## src/rtl/pr_stage_hs.sv

```systemverilog
// Valid/ready pipeline register chain: DEPTH stages, each with a one-entry skid buffer and a synchronous flush.
// Optional macro PR_STAGE_DATA_CLR_EN: payload registers return to RST_VAL whenever their valid bit clears.
module pr_stage_hs #(
  parameter int                DATA_W  = 32,
  parameter int                DEPTH   = 1,
  parameter logic [DATA_W-1:0] RST_VAL = '0,
  localparam int               OCC_W   = $clog2(2*DEPTH+1)
) (
  input  logic              clk,
  input  logic              rst_n,
  input  logic              flush_i,
  input  logic              up_valid_i,
  output logic              up_ready_o,
  input  logic [DATA_W-1:0] up_data_i,
  output logic              dn_valid_o,
  input  logic              dn_ready_i,
  output logic [DATA_W-1:0] dn_data_o,
  output logic [OCC_W-1:0]  occupancy_o
);

  // Bit 0 = main valid, bit 1 = skid valid, so both flags are plain register bits.
  typedef enum logic [1:0] {
    ST_EMPTY = 2'b00,
    ST_FULL  = 2'b01,
    ST_SKID  = 2'b11
  } stage_st_e;

  localparam logic [OCC_W-1:0] OCC_ZERO = OCC_W'(0);
  localparam logic [OCC_W-1:0] OCC_ONE  = OCC_W'(1);

  logic              main_valid_s [DEPTH];
  logic              skid_valid_s [DEPTH];
  logic [DATA_W-1:0] main_data_s  [DEPTH];

  for (genvar k = 0; k < DEPTH; k++) begin : g_stage
    stage_st_e         state_r, state_s;
    logic [DATA_W-1:0] main_r, main_s;
    logic [DATA_W-1:0] skid_r, skid_s;
    logic              in_valid_s, out_ready_s;
    logic              in_fire_s, out_fire_s;
    logic [DATA_W-1:0] in_data_s;

    if (k == 0) begin : g_head
      assign in_valid_s = up_valid_i;
      assign in_data_s  = up_data_i;
    end else begin : g_body
      assign in_valid_s = main_valid_s[k-1];
      assign in_data_s  = main_data_s[k-1];
    end

    if (k == DEPTH-1) begin : g_tail
      assign out_ready_s = dn_ready_i;
    end else begin : g_link
      assign out_ready_s = ~skid_valid_s[k+1];
    end

    assign in_fire_s  = in_valid_s & ~state_r[1];
    assign out_fire_s = state_r[0] & out_ready_s;

    // Stage next-state and payload steering; flush wins over any fire.
    always_comb begin
      state_s = state_r;
      main_s  = main_r;
      skid_s  = skid_r;
      if (flush_i) begin
        state_s = ST_EMPTY;
`ifdef PR_STAGE_DATA_CLR_EN
        main_s  = RST_VAL;
        skid_s  = RST_VAL;
`endif
      end else begin
        case (state_r)
          ST_EMPTY: begin
            if (in_fire_s) begin
              state_s = ST_FULL;
              main_s  = in_data_s;
            end else begin
              state_s = ST_EMPTY;
            end
          end
          ST_FULL: begin
            if (in_fire_s && out_fire_s) begin
              state_s = ST_FULL;
              main_s  = in_data_s;
            end else if (in_fire_s) begin
              state_s = ST_SKID;
              skid_s  = in_data_s;
            end else if (out_fire_s) begin
              state_s = ST_EMPTY;
`ifdef PR_STAGE_DATA_CLR_EN
              main_s  = RST_VAL;
`endif
            end else begin
              state_s = ST_FULL;
            end
          end
          ST_SKID: begin
            if (out_fire_s) begin
              state_s = ST_FULL;
              main_s  = skid_r;
`ifdef PR_STAGE_DATA_CLR_EN
              skid_s  = RST_VAL;
`endif
            end else begin
              state_s = ST_SKID;
            end
          end
          default: begin
            // Unreachable encoding 2'b10: drop back to a clean empty stage.
            state_s = ST_EMPTY;
            main_s  = RST_VAL;
            skid_s  = RST_VAL;
          end
        endcase
      end
    end

    // Stage state and payload registers.
    always_ff @(posedge clk or negedge rst_n) begin
      if (!rst_n) begin
        state_r <= ST_EMPTY;
        main_r  <= RST_VAL;
        skid_r  <= RST_VAL;
      end else begin
        state_r <= state_s;
        main_r  <= main_s;
        skid_r  <= skid_s;
      end
    end

    assign main_valid_s[k] = state_r[0];
    assign skid_valid_s[k] = state_r[1];
    assign main_data_s[k]  = main_r;
  end

  logic             up_fire_s, dn_fire_s;
  logic [OCC_W-1:0] occ_r, occ_s;

  assign up_ready_o = ~skid_valid_s[0];
  assign dn_valid_o = main_valid_s[DEPTH-1];
  assign dn_data_o  = main_data_s[DEPTH-1];

  assign up_fire_s = up_valid_i & up_ready_o;
  assign dn_fire_s = dn_valid_o & dn_ready_i;

  // Occupancy tracks up/down fires and is forced to zero by flush.
  always_comb begin
    occ_s = occ_r;
    if (flush_i) begin
      occ_s = OCC_ZERO;
    end else if (up_fire_s && !dn_fire_s) begin
      occ_s = occ_r + OCC_ONE;
    end else if (!up_fire_s && dn_fire_s) begin
      occ_s = occ_r - OCC_ONE;
    end else begin
      occ_s = occ_r;
    end
  end

  // Occupancy register.
  always_ff @(posedge clk or negedge rst_n) begin
    if (!rst_n) begin
      occ_r <= OCC_ZERO;
    end else begin
      occ_r <= occ_s;
    end
  end

  assign occupancy_o = occ_r;

endmodule

```

## config.mk

```make
export PLATFORM = ihp-sg13g2
export DESIGN_NAME = pr_stage_hs
export DESIGN_NICKNAME = d
export VERILOG_FILES = /design/src/rtl/pr_stage_hs.sv
export SDC_FILE = /design/constraint.sdc
export NUM_CORES = 1
export LEC_CHECK = 0
export BUFFER_PORTS_ARGS = -buffer_cell sg13g2_buf_2
export CAP_MARGIN = 15
export CORE_MARGIN = 18
export CORE_UTILIZATION = 48
export DETAILED_ROUTE_END_ITERATION = 10
export PLACE_DENSITY = 0.76
export SLEW_MARGIN = 10
export SYNTH_ARGS = -nofsm -noshare
export SYNTH_HDL_FRONTEND = slang
export SYNTH_SLANG_ARGS = --single-unit
```

## constraint.sdc

```tcl
create_clock -name clk -period 1.2 [get_ports clk]
set_clock_uncertainty 0.1 [all_clocks]
set_input_delay 0.36 -clock clk [delete_from_list [all_inputs] [get_ports clk]]
set_output_delay 0.36 -clock clk [all_outputs]
set_load 0.05 [all_outputs]
```

# Word level (Yosys, flattened, before mapping)
# Cells that the tools add are included.
[totals]
register_bits = 68
input_bits = 37
output_inout_bits = 36
word_cells = 44
[op_classes]
n_addsub = 2
n_eq_ne = 7
n_mux = 16
bitwise = 5
reduce_logical = 10
[ops]
columns = ["op", "count"]
rows = [
  ["$mux W32", 4],
  ["$pmux W32 S3", 1],
  ["$pmux W32 S2", 1],
  ["$mux W2", 7],
  ["$ne A2 B2 Y1 const B", 5],
  ["$reduce_and A4 Y1", 2],
  ["$pmux W2 S3", 1],
  ["$logic_and A1 B1 Y1", 3],
  ["$not A1 Y1", 3],
  ["$reduce_bool A3 Y1", 1],
  ["$add A2 B1 Y2 const B", 1],
  ["$and A1 B1 Y1", 2],
  ["$eq A2 B1 Y1 const B", 1],
  ["$eq A2 B2 Y1 const B", 1],
  ["$logic_not A1 Y1", 2],
  ["$logic_not A2 Y1", 1],
  ["$mux W1", 2],
  ["$reduce_or A2 Y1", 1],
  ["$sub A2 B1 Y2 const B", 1],
]

# Longest topological paths before layout
# Gate-level depths: netlist of the first run.
[depth]
ltp_word = 7
mapped_depth = 6
mapped_depth_nobuf = 4

# Worst setup path before layout of the first run
# No wires, ideal clock.
[synth_path]
path_type = "input to register"
from = "input dn_ready_i"
to = "register g_stage[0].skid_r[0]"
setup_ns = 0.117
arrival_ns = 1.020
required_time_ns = 0.983
slack_ns = -0.037
cell_stages = 5
n_path_buf = 1
cell_sequence = "nand2b_2 nor4_2 buf_8 and2_1 a21o_1"
[synth_via]
elab_chain_cells = 4
[synth_rtl]
columns = ["item", "line", "rtl"]
rows = [
  ["start, declared", "16", "input logic dn_ready_i,"],
  ["$and A1 B1 Y1", "58", "assign out_fire_s = state_r[0] & out_ready_s;"],
  ["$logic_and A1 B1 Y1", "82", "if (in_fire_s && out_fire_s) begin"],
  ["$ne A2 B2 Y1 (no line)", "n/a", ""],
  ["$reduce_and A4 Y1 (no line)", "n/a", ""],
  ["end signal, assigned", "127", "skid_r <= skid_s;"],
  ["end, declared", "38", "logic [DATA_W-1:0] skid_r, skid_s;"],
]
# No other way between the ends.
# A chain may end at the register's enable or synchronous reset.

# Worst setup path in the final report of the first run
[layout_path]
from = "register g_stage[0].state_r[1]"
to = "output up_ready_o"
[layout_via]
elab_chain_cells = 1
[layout_rtl]
columns = ["item", "line", "rtl"]
rows = [
  ["start, declared", "36", "stage_st_e state_r, state_s;"],
  ["start signal, assigned", "125", "state_r <= state_s;"],
  ["$not A1 Y1", "139", "assign up_ready_o = ~skid_valid_s[0];"],
  ["end, declared", "13", "output logic up_ready_o,"],
]
# No other way between the ends.

==> summary.txt, run 1 <==
Timing
  • Relative slew slack: 0.900
  • Count of final setup violators: 0
  • Fmax: 0.867 GHz
  • Slack of the critical path: 47.0 ps
  • Final min period: about 1200 ps
  • Final period util: 0.961
  • Post-route setup TNS: 0 ps
  • Fin. max-slew vios: 0
  • Worst hold margin: ~160 ps
  • Worst Tran Pin Value: 251 ps
  • Max-fanout violation count: 1
  • Final Hold Viols: 0

CTS
  • CTS tree: built
  • H-tree Lvls: 4
  • Inserted Clock Buffers: 17
  • Hold Buf Count CTS: 0
  • Clock Path Buffers: 2
  • Clock root buffer: buf_4
  • Clock Pin Slew Worst Setup and Hold Paths: 30 ps
  • Total clock sinks: 68
  • Clk Latency, worst-skew pair: between 300 and 400 ps

Detailed routing
  • Metal3 WL: ~4.7 mm
  • Vias: roughly 2500
  • Vias per inst: 6.05
  • Routed Antenna Nets: 0
  • Final wirelength: 10.8 mm
  • Post-detailed-route wirelength per cell: 26.6 microns
  • Metal4 WL: approximately 240 microns
  • Detailed-route DRC error count: 0
  • WL Metal2: ~6 mm
  • Initial DRT Pass Iterations: 4
  • Initial drt markers: 132

Worst setup path
  • R2r worst-path depth: 7
  • Setup Crit Path Kind: reg2out
  • Setup crit start kind: flop
  • Crit. End Element: output port
  • CP arrival: 690 ps
  • R2R Path End: dn_data_o[12]
  • Worst Path Max Fanout: 7
  • Minimum setup slack among reg-to-reg paths: 50 ps
  • Critical R2R Launch: g_stage[0].state_r[1]
  • Worst EP required: 740 ps

Min path
  • HP Start: up_data_i[22]
  • Tightest Hold Check Type: in2reg
  • Hold Path Depth: 3
  • Hold EP: g_stage[0].skid_r[22]

Floorplanning
  • Chip Height: 142 microns
  • Num ports: 73
  • Die width: 142 microns
  • Core Rows: 27
  • Tap cells: 0
  • Die ar.: approximately 0.020 sq mm
  • CORE AREA: roughly 0.011 sq mm
  • Initial Util: 0.499

Job
  • Max-Cap Viols: 0

Power
  • Leak: 293 nW
  • PwrDens: 904 mW/mm^2
  • P_int: between 0.004 and 0.005 W
  • Comb pwr share: 0.140
  • Peak supply drop: 0.00614 V
  • Clock share of power: 0.267
  • Switch share: 0.210
  • Sw power: 0.00132 W
  • Flop pwr share: 0.592

Global routing
  • Overflow left after global routing: 0
  • GRT Total Usage: 0.0771
  • Initial antenna violation count: 0
  • First-pass GRT wire length: 16.9 mm
  • Largest net degree at the start of global routing: 17
  • Number of global-route vias before repair: 2678

Run status
  • Outcome: complete, but fails checks
  • Failing checks: max-fanout violations

Cells and area
  • Highest-count cells in the layout ignoring fill and taps: 83 x buf_2, 65 x dfrbpq_1, 33 x a22oi_1, 33 x a21o_1, 33 x nand2_1
  • Fin area: 0.00696 sq mm
  • Nets: 434
  • Share of post-route cells with drive strength above 1: 0.317
  • Diodes inserted: 0
  • Area growth from synthesis to layout: 30.0%
  • Filler instances: just over 500
  • Most common cell after layout, fill and taps aside: buf_2

Yosys
  • Net Count, Synth: 310
  • Synth Register Bits: 68
  • Synthesized cell area: 0.00535 sq mm
  • Syn. warnings: 1
  • Cells after Synth: 273
  • Yosys cell types: 22
  • Sequential fraction of the synthesis area: 0.623
  • Mean area per synthesized cell: around 20 sq um

Place
  • Placer congestion estimate: 0.498
  • Buffers on Ports: a little over 70
  • Placed inst area: 0.00640 sq mm
  • Hpwl dp: 8.14 mm
  • Place WS: -95.3 ps
## kinds of logic after synthesis
family                    share of synthesized area
and+or+nand+nor                               0.128
xor gates and xnor gates                    0.00542
DFF                                           0.623
buffers and inverters                        0.0410
AOI/OAI and AO/OA                             0.203
## worst max-delay path, stage by stage (launching register included)
cell and delay [ps]:
dfrbpq_2 210, inv_4 60, buf_8 90
## metal layers
layer   part of all wire  up-vias  GRT usage
Metal5                 0        -          0
Metal2              0.55     1140      0.193
Metal4             0.023        0   0.000936
Metal3              0.43       53      0.122
Metal1                 -     1271          -
## per-stage QoR
stage          instances  utilization  total power, W
6_report             407        0.649         0.00629
5_1_grt              407        0.649         0.00652
4_1_cts              405        0.643         0.00631
3_5_place_dp         376        0.597         0.00462
3_3_place_gp         376        0.597         0.00459
2_1_floorplan        273            -         0.00426
## cell type report
class | instances | area (sq um) | share of cell area
flip-flops and latches | 68 | 3340 | 0.480
multi-input cells | 182 | 1810 | 0.259
repair buffers | 125 | 1340 | 0.192
clock buffers | 17 | 392 | 0.0563
clock inverters | 12 | 65.3 | 0.00939
inverters | 3 | 21.8 | 0.00313
## sequential cells by signal, indices dropped and copies added, names as in the netlist
name             cells
dn_data_o           32
g_stage.skid_r      32
g_stage.state_r      2
occupancy_o          2
## worst max-delay path by stage
stage	slack (ps)	end	start
after global placement	-50	dn_data_o[8]	dn_ready_i
after floorplan	-40	g_stage[0].skid_r[0]	dn_ready_i
after CTS	4	up_ready_o	g_stage[0].state_r[1]
after detailed placement	-100	g_stage[0].skid_r[0]	dn_ready_i
after global routing	-0.4	up_ready_o	g_stage[0].state_r[1]
final	50	up_ready_o	g_stage[0].state_r[1]
## cell usage after synthesis
| master | count | area share |
|---|---|---|
| nor2_1 | 5 | 0.0068 |
| nor2b_1 | 1 | 0.0017 |
| nor4_2 | 1 | 0.0041 |
| or2_1 | 1 | 0.0017 |
| a22oi_1 | 33 | 0.067 |
| a21oi_1 | 2 | 0.0034 |
| buf_8 | 3 | 0.013 |
| buf_2 | 4 | 0.0068 |
| inv_1 | 2 | 0.0020 |
| or3_1 | 2 | 0.0047 |
| dfrbpq_1 | 68 | 0.62 |
| nand2_1 | 33 | 0.045 |
| a21o_1 | 33 | 0.078 |
| o21ai_1 | 32 | 0.054 |
| nor2b_2 | 1 | 0.0024 |
| xnor2_1 | 2 | 0.0054 |
| nor3_1 | 1 | 0.0017 |
| nand3_1 | 2 | 0.0034 |
| nand2b_2 | 1 | 0.0027 |
| inv_2 | 1 | 0.0014 |
| and2_1 | 32 | 0.054 |
| buf_1 | 13 | 0.018 |
## power groups by stage
stage          combinational, W  clock [W]  sequential, W
3_3_place_gp           0.000851          0        0.00374
5_1_grt                0.000948    0.00182        0.00376
4_1_cts                0.000878    0.00171        0.00372
3_5_place_dp           0.000870          0        0.00375
6_report               0.000883    0.00168        0.00373
2_1_floorplan          0.000252          0        0.00401
## repair_timing
action                                  4_1_cts  5_1_grt
setup buffers                                 0        2
endpoints found under the setup margin        4       32
pin swaps                                     0        1
resized for setup                             6       12
Note: power is estimated with default switching activity, not from simulation.
==> inputs of run 2 (changes only) <==
--- a/config.mk
+++ b/config.mk
@@ -7,11 +7,10 @@
 export LEC_CHECK = 0
 export BUFFER_PORTS_ARGS = -buffer_cell sg13g2_buf_2
 export CAP_MARGIN = 15
-export CORE_MARGIN = 18
 export CORE_UTILIZATION = 48
 export DETAILED_ROUTE_END_ITERATION = 10
 export PLACE_DENSITY = 0.76
-export SLEW_MARGIN = 10
+export SLEW_MARGIN = 20
 export SYNTH_ARGS = -nofsm -noshare
 export SYNTH_HDL_FRONTEND = slang
 export SYNTH_SLANG_ARGS = --single-unit
==> run 2 against run 1 <==
The flow still finishes with violations (max-fanout violations). Register-to-register slack improved by 50 ps. Non-clock buffer count grew 8. Maximum frequency increased by 1.0%. Sequential share of layout area shrank 0.29 points. Global-route usage about the same. Core utilization up 0.39 points. Clock power about the same. Largest cell class unchanged. Critical endpoint is now dn_data_o[31]. Highest routed layer unchanged. Die area down 1.4%. Cell area rose by 0.60%. Flip-flop and latch count unchanged.
==> summary.txt, run 2 (synthesized netlist as in run 1, its figures left out) <==
Detailed routing
  • Initial drt markers: 143
  • Routed Antenna Nets: 0
  • Initial DRT Pass Iterations: 4
  • Vias: 2465
  • Detailed-route DRC error count: 0
  • Vias per inst: 5.94
  • Final wirelength: 10.5 mm
  • Post-detailed-route wirelength per cell: 25.2 microns

Cells and area
  • Most common cell after layout, fill and taps aside: buf_2
  • Highest-count cells in the layout ignoring fill and taps: 78 x buf_2, 65 x dfrbpq_1, 33 x a22oi_1, 33 x a21o_1, 33 x nand2_1
  • Sequential Area: 0.00334 sq mm
  • Share of post-route cells with drive strength above 1: 0.313
  • Area growth from synthesis to layout: 30.8%
  • Diodes inserted: 0
  • Filler instances: 532
  • Multi-input logic area: 0.00181 sq mm
  • Nets: 442

Worst setup path
  • Ordered cell list for the critical path: buf_2
  • Crit. End Element: output port
  • Worst EP required: 740 ps
  • CP arrival: ~680 ps
  • Setup crit start kind: flop
  • Slowest cell on crit path: dfrbpq_1
  • Critical R2R Launch: g_stage[0].state_r[1]
  • Worst Path Max Fanout: 2
  • CP Launch Point: dn_data_o[31]
  • CP top delay family: flip-flops
  • WP buf/inv: 1
  • Crit-path max cell delay: 190 ps
  • Setup Crit Path Kind: reg2out

Floorplanning
  • CORE AREA: 0.0107 sq mm
  • Die width: 141 microns
  • Chip Height: roughly 140 microns
  • Tap cells: 0
  • Core Rows: 27
  • Die ar.: 0.0198 sq mm
  • Initial Util: 0.499
  • Num ports: 73

Timing
  • Max-fanout violation count: 1
  • Final min period: 1140 ps
  • Worst Tran Pin Value: 202 ps
  • Worst hold margin: 152 ps
  • Final Hold Viols: 0
  • Fmax: 0.876 GHz
  • Relative slew slack: 0.919
  • Count of final setup violators: 0
  • Fin. max-slew vios: 0
  • Post-route setup TNS: 0 ps
  • Final period util: 0.951
  • RSZ-0062 raised after global routing: false

Global routing
  • First-pass GRT wire length: 17.0 mm
  • Largest net degree at the start of global routing: 17
  • Initial antenna violation count: 0
  • Overflow left after global routing: 0
  • GRT Total Usage: 0.0774
  • Number of global-route vias before repair: 2692

Run status
  • Failing checks: max-fanout violations
  • Outcome: complete, but fails checks

Min path
  • Tightest Hold Check Type: in2reg
  • HP Start: up_data_i[14]

CTS
  • Clk Latency, worst-skew pair: approximately 340 ps
  • Clock Pin Slew Worst Setup and Hold Paths: roughly 30 ps
  • CTS tree: built
  • Clock root buffer: buf_4
  • Clock Path Buffers: 2
  • Hold Buf Count CTS: 0
  • Total clock sinks: 68
  • Inserted Clock Buffers: 17
  • H-tree Lvls: 4

Place
  • Hpwl dp: 8.17 mm
  • Buffers on Ports: 72
  • Placer congestion estimate: 0.499

Power
  • Final Total Pwr: around 0.0063 W
  • Sw power: 0.00131 W
  • Switch share: 0.208
  • Clock share of power: 0.267
  • Peak supply drop: a little under 0.01 V
  • Comb pwr share: 0.140
  • Flop pwr share: 0.593
  • P_int: 0.00497 W
  • Leak: 284 nW
  • PwrDens: 898 mW/mm^2

Job
  • Max-Cap Viols: 0
## run 2: changes by cell type in the layout (fill, tap and decap cells not counted), sizes merged
cell,delta
buf,+8
## run 2: repair_timing
item / in CTS / in global routing
pin swaps: 0 / 1
resized for setup: 4 / 12
endpoints found under the setup margin: 2 / 25
gates cloned: 0 / 0
setup buffers: 0 / 3
## run 2: power by group through the flow
stage               Combinational (W)  Clock (W)  Sequential, W
global placement             0.000845          0        0.00374
CTS                          0.000868    0.00171        0.00372
floorplan                    0.000252          0        0.00401
detailed placement           0.000864          0        0.00375
global route                 0.000948    0.00183        0.00376
finish                       0.000880    0.00168        0.00373
## run 2: layer usage
metal | track usage | wire length (microns)
Metal5 | 0 | 0
Metal4 | 0 | 173
Metal3 | 0.127 | 4720
Metal2 | 0.190 | 5580
## run 2: area by class of cell
type,count,share of cell area
clock buffers,17,0.0560
clock inverters,12,0.00933
inverters,3,0.00311
multi-input cells,182,0.258
flip-flops and latches,68,0.477
repair buffers,133,0.197
## run 2: stage by stage
| step | instances | setup WS (ps) | util | area [sq um] |
|---|---|---|---|---|
| 2_1_floorplan | 273 | -36.8 | - | 5350 |
| 3_3_place_gp | 383 | -91.7 | 0.600 | 6430 |
| 3_5_place_dp | 383 | -95.2 | 0.600 | 6430 |
| 4_1_cts | 412 | 3.92 | 0.644 | 6910 |
| 5_1_grt | 415 | 0.0282 | 0.652 | 7000 |
| 6_report | 415 | 59.0 | 0.652 | 7000 |
## run 2: worst paths after layout
path                            cells past startpoint                     to  slack (ps)
worst max-delay path                                1          dn_data_o[31]          60
worst min-delay path                                3  g_stage[0].skid_r[14]         150
worst max register to register                      6          dn_data_o[31]         100
worst min register to register                      2          dn_data_o[15]         180
max in group asynchronous                           3          dn_data_o[31]         530
min in group asynchronous                           1         occupancy_o[1]         190
==> inputs of run 3 (changes only) <==
--- a/config.mk
+++ b/config.mk
@@ -7,9 +7,10 @@
 export LEC_CHECK = 0
 export BUFFER_PORTS_ARGS = -buffer_cell sg13g2_buf_2
 export CAP_MARGIN = 15
-export CORE_UTILIZATION = 48
+export CORE_UTILIZATION = 50
+export CTS_BUF_LIST = sg13g2_buf_8
 export DETAILED_ROUTE_END_ITERATION = 10
-export PLACE_DENSITY = 0.76
+export PLACE_DENSITY = 0.79
 export SLEW_MARGIN = 20
 export SYNTH_ARGS = -nofsm -noshare
 export SYNTH_HDL_FRONTEND = slang
==> run 3 against run 2 <==
The flow still finishes with violations (max-fanout violations). Highest routed layer unchanged. Hold slack improved by 28 ps. Via count up 0.28%. Critical path depth grew 2. Count of clock-buffer cells in the layout did not move. Die area fell by 3.0%. Critical path type unchanged.
==> summary.txt, run 3 (synthesized netlist as in run 1, its figures left out) <==
Worst setup path
  • Ordered cell list for the critical path: inv_2, buf_2, buf_8
  • Worst Path Max Fanout: 5
  • Setup crit start kind: flop
  • Setup Crit Path Kind: reg2out
  • CP Launch Point: g_stage[0].state_r[1]
  • Critical R2R Launch: g_stage[0].state_r[0]
  • CP arrival: 690 ps
  • Slowest cell on crit path: dfrbpq_2
  • Crit-path max cell delay: approximately 210 ps
  • Crit. End Element: output port
  • Worst EP required: 740 ps

CTS
  • Clk Latency, worst-skew pair: 230 ps
  • Clock Path Buffers: 2
  • H-tree Lvls: 4
  • Inserted Clock Buffers: 17
  • Setup Fix Bufs, Post-CTS: 0
  • CTS tree: built
  • Clock root buffer: buf_8
  • Total clock sinks: 68
  • Clock Pin Slew Worst Setup and Hold Paths: 30 ps

Detailed routing
  • Routed Antenna Nets: 0
  • WL Metal2: 5.79 mm
  • Initial drt markers: 105
  • Detailed-route DRC error count: 0
  • Initial DRT Pass Iterations: 4
  • Post-detailed-route wirelength per cell: 25.2 microns
  • Metal3 WL: 4.19 mm
  • Vias per inst: roughly 6
  • Metal4 WL: 346 microns
  • Final wirelength: 10.3 mm
  • Vias: 2472

Floorplanning
  • Die ar.: 0.0192 sq mm
  • CORE AREA: 0.0105 sq mm
  • Tap cells: 0
  • Chip Height: 138 microns
  • Die width: about 140 microns
  • Initial Util: 0.508
  • Core Rows: 27
  • Num ports: 73

Place
  • Buffers on Ports: 72
  • Hpwl dp: 8.08 mm
  • Placer congestion estimate: between 0.4 and 0.5

Power
  • P_int: 0.00499 W
  • Clock share of power: 0.268
  • Leak: roughly 280 nW
  • Sw power: 0.00129 W
  • PwrDens: approximately 900 mW/mm^2
  • Comb pwr share: 0.138
  • Flop pwr share: 0.593
  • Peak supply drop: 0.00703 V
  • Switch share: 0.206

Cells and area
  • Final core utilization: 0.660
  • Filler instances: approximately 510
  • Most common cell after layout, fill and taps aside: buf_2
  • Nets: 437
  • Highest-count cells in the layout ignoring fill and taps: 85 x buf_2, 67 x dfrbpq_1, 33 x a22oi_1, 33 x a21o_1, 33 x nand2_1
  • Share of post-route cells with drive strength above 1: 0.317
  • Area growth from synthesis to layout: 29.8%
  • Diodes inserted: 0

Global routing
  • GRT Max-Usage Layer: Metal2
  • GR Util Metal2: 0.207
  • Largest net degree at the start of global routing: 17
  • Overflow left after global routing: 0
  • GR Metal4 Demand/Resource: 0
  • Number of global-route vias before repair: 2573
  • Metal3 usage: 0.114
  • First-pass GRT wire length: 16.4 mm
  • Initial antenna violation count: 0
  • GRT Total Usage: 0.0771

Timing
  • Final period util: 0.961
  • Final Hold Viols: 0
  • RSZ-0062 raised after global routing: false
  • Relative slew slack: 0.928
  • Final min period: around 1200 ps
  • Worst Tran Pin Value: 182 ps
  • Post-route setup TNS: 0 ps
  • Max-fanout violation count: 1
  • Fin. max-slew vios: 0
  • Count of final setup violators: 0
  • Fmax: roughly 0.87 GHz

Job
  • Max-Cap Viols: 0

Run status
  • Failing checks: max-fanout violations
  • Outcome: complete, but fails checks

Min path
  • Tightest Hold Check Type: reg2reg
  • HP Start: dn_data_o[2]
## run 3: cell types whose count changed in the layout (fill, tap and decap cells not counted), moves of 2 or more
cell / before / now
buf_1: 29 / 21
buf_2: 78 / 85
buf_4: 18 / 13
dfrbpq_1: 65 / 67
dfrbpq_2: 3 / 1
## run 3: metrics by stage
step | total power [W] | cell area [sq um] | worst slack, ps | std cells | hold slack, ps
6_report | 0.00628 | 6950 | 46.3 | 410 | 181
5_1_grt | 0.00651 | 6950 | 4.68 | 410 | 195
4_1_cts | 0.00632 | 6940 | 8.98 | 410 | 183
3_5_place_dp | 0.00462 | 6460 | -117 | 381 | 175
3_3_place_gp | 0.00459 | 6460 | -69.2 | 381 | 172
2_1_floorplan | 0.00426 | 5350 | -36.8 | 273 | 191
## run 3: final timing paths
kind / endpoint / slack (ps) / depth (start not counted)
worst max-delay path: up_ready_o / 50 / 3
worst min-delay path: dn_data_o[2] / 180 / 2
worst max register to register: dn_data_o[5] / 90 / 6
worst min register to register: dn_data_o[2] / 180 / 2
max in group asynchronous: g_stage[0].skid_r[13] / 420 / 3
min in group asynchronous: g_stage[0].skid_r[1] / 300 / 1
## run 3: power by group through the flow
stage	clock network (W)	logic [W]	registers, W
after global routing	0.00182	0.000933	0.00376
after global placement	0	0.000851	0.00374
final	0.00169	0.000869	0.00372
after floorplan	0	0.000252	0.00401
after CTS	0.00171	0.000879	0.00373
after detailed placement	0	0.000873	0.00375
## run 3: critical path, delay by kind of cell (launching register included)
family,cells,cell delay (ps)
buf+inv,3,260
flops,1,210
## run 3: per-layer routing
layer,part of all wire,up-vias
Metal1,-,1288
Metal2,0.56,1122
Metal3,0.41,62
Metal4,0.034,0
Metal5,0,-
## run 3: what timing repair did
| item | 4_1_cts | 5_1_grt |
|---|---|---|
| hold buffers | 0 | 0 |
| setup endpoints to repair | 1 | 7 |
| gates resized for setup | 3 | 3 |
## run 3: layout make-up
class                   count  area (sq um)  area share
multi-input cells         182          1810       0.260
clock buffers              17           401      0.0577
repair buffers            128          1320       0.191
inverters                   3          18.1     0.00261
clock inverters            12          65.3     0.00940
flip-flops and latches     68          3330       0.480
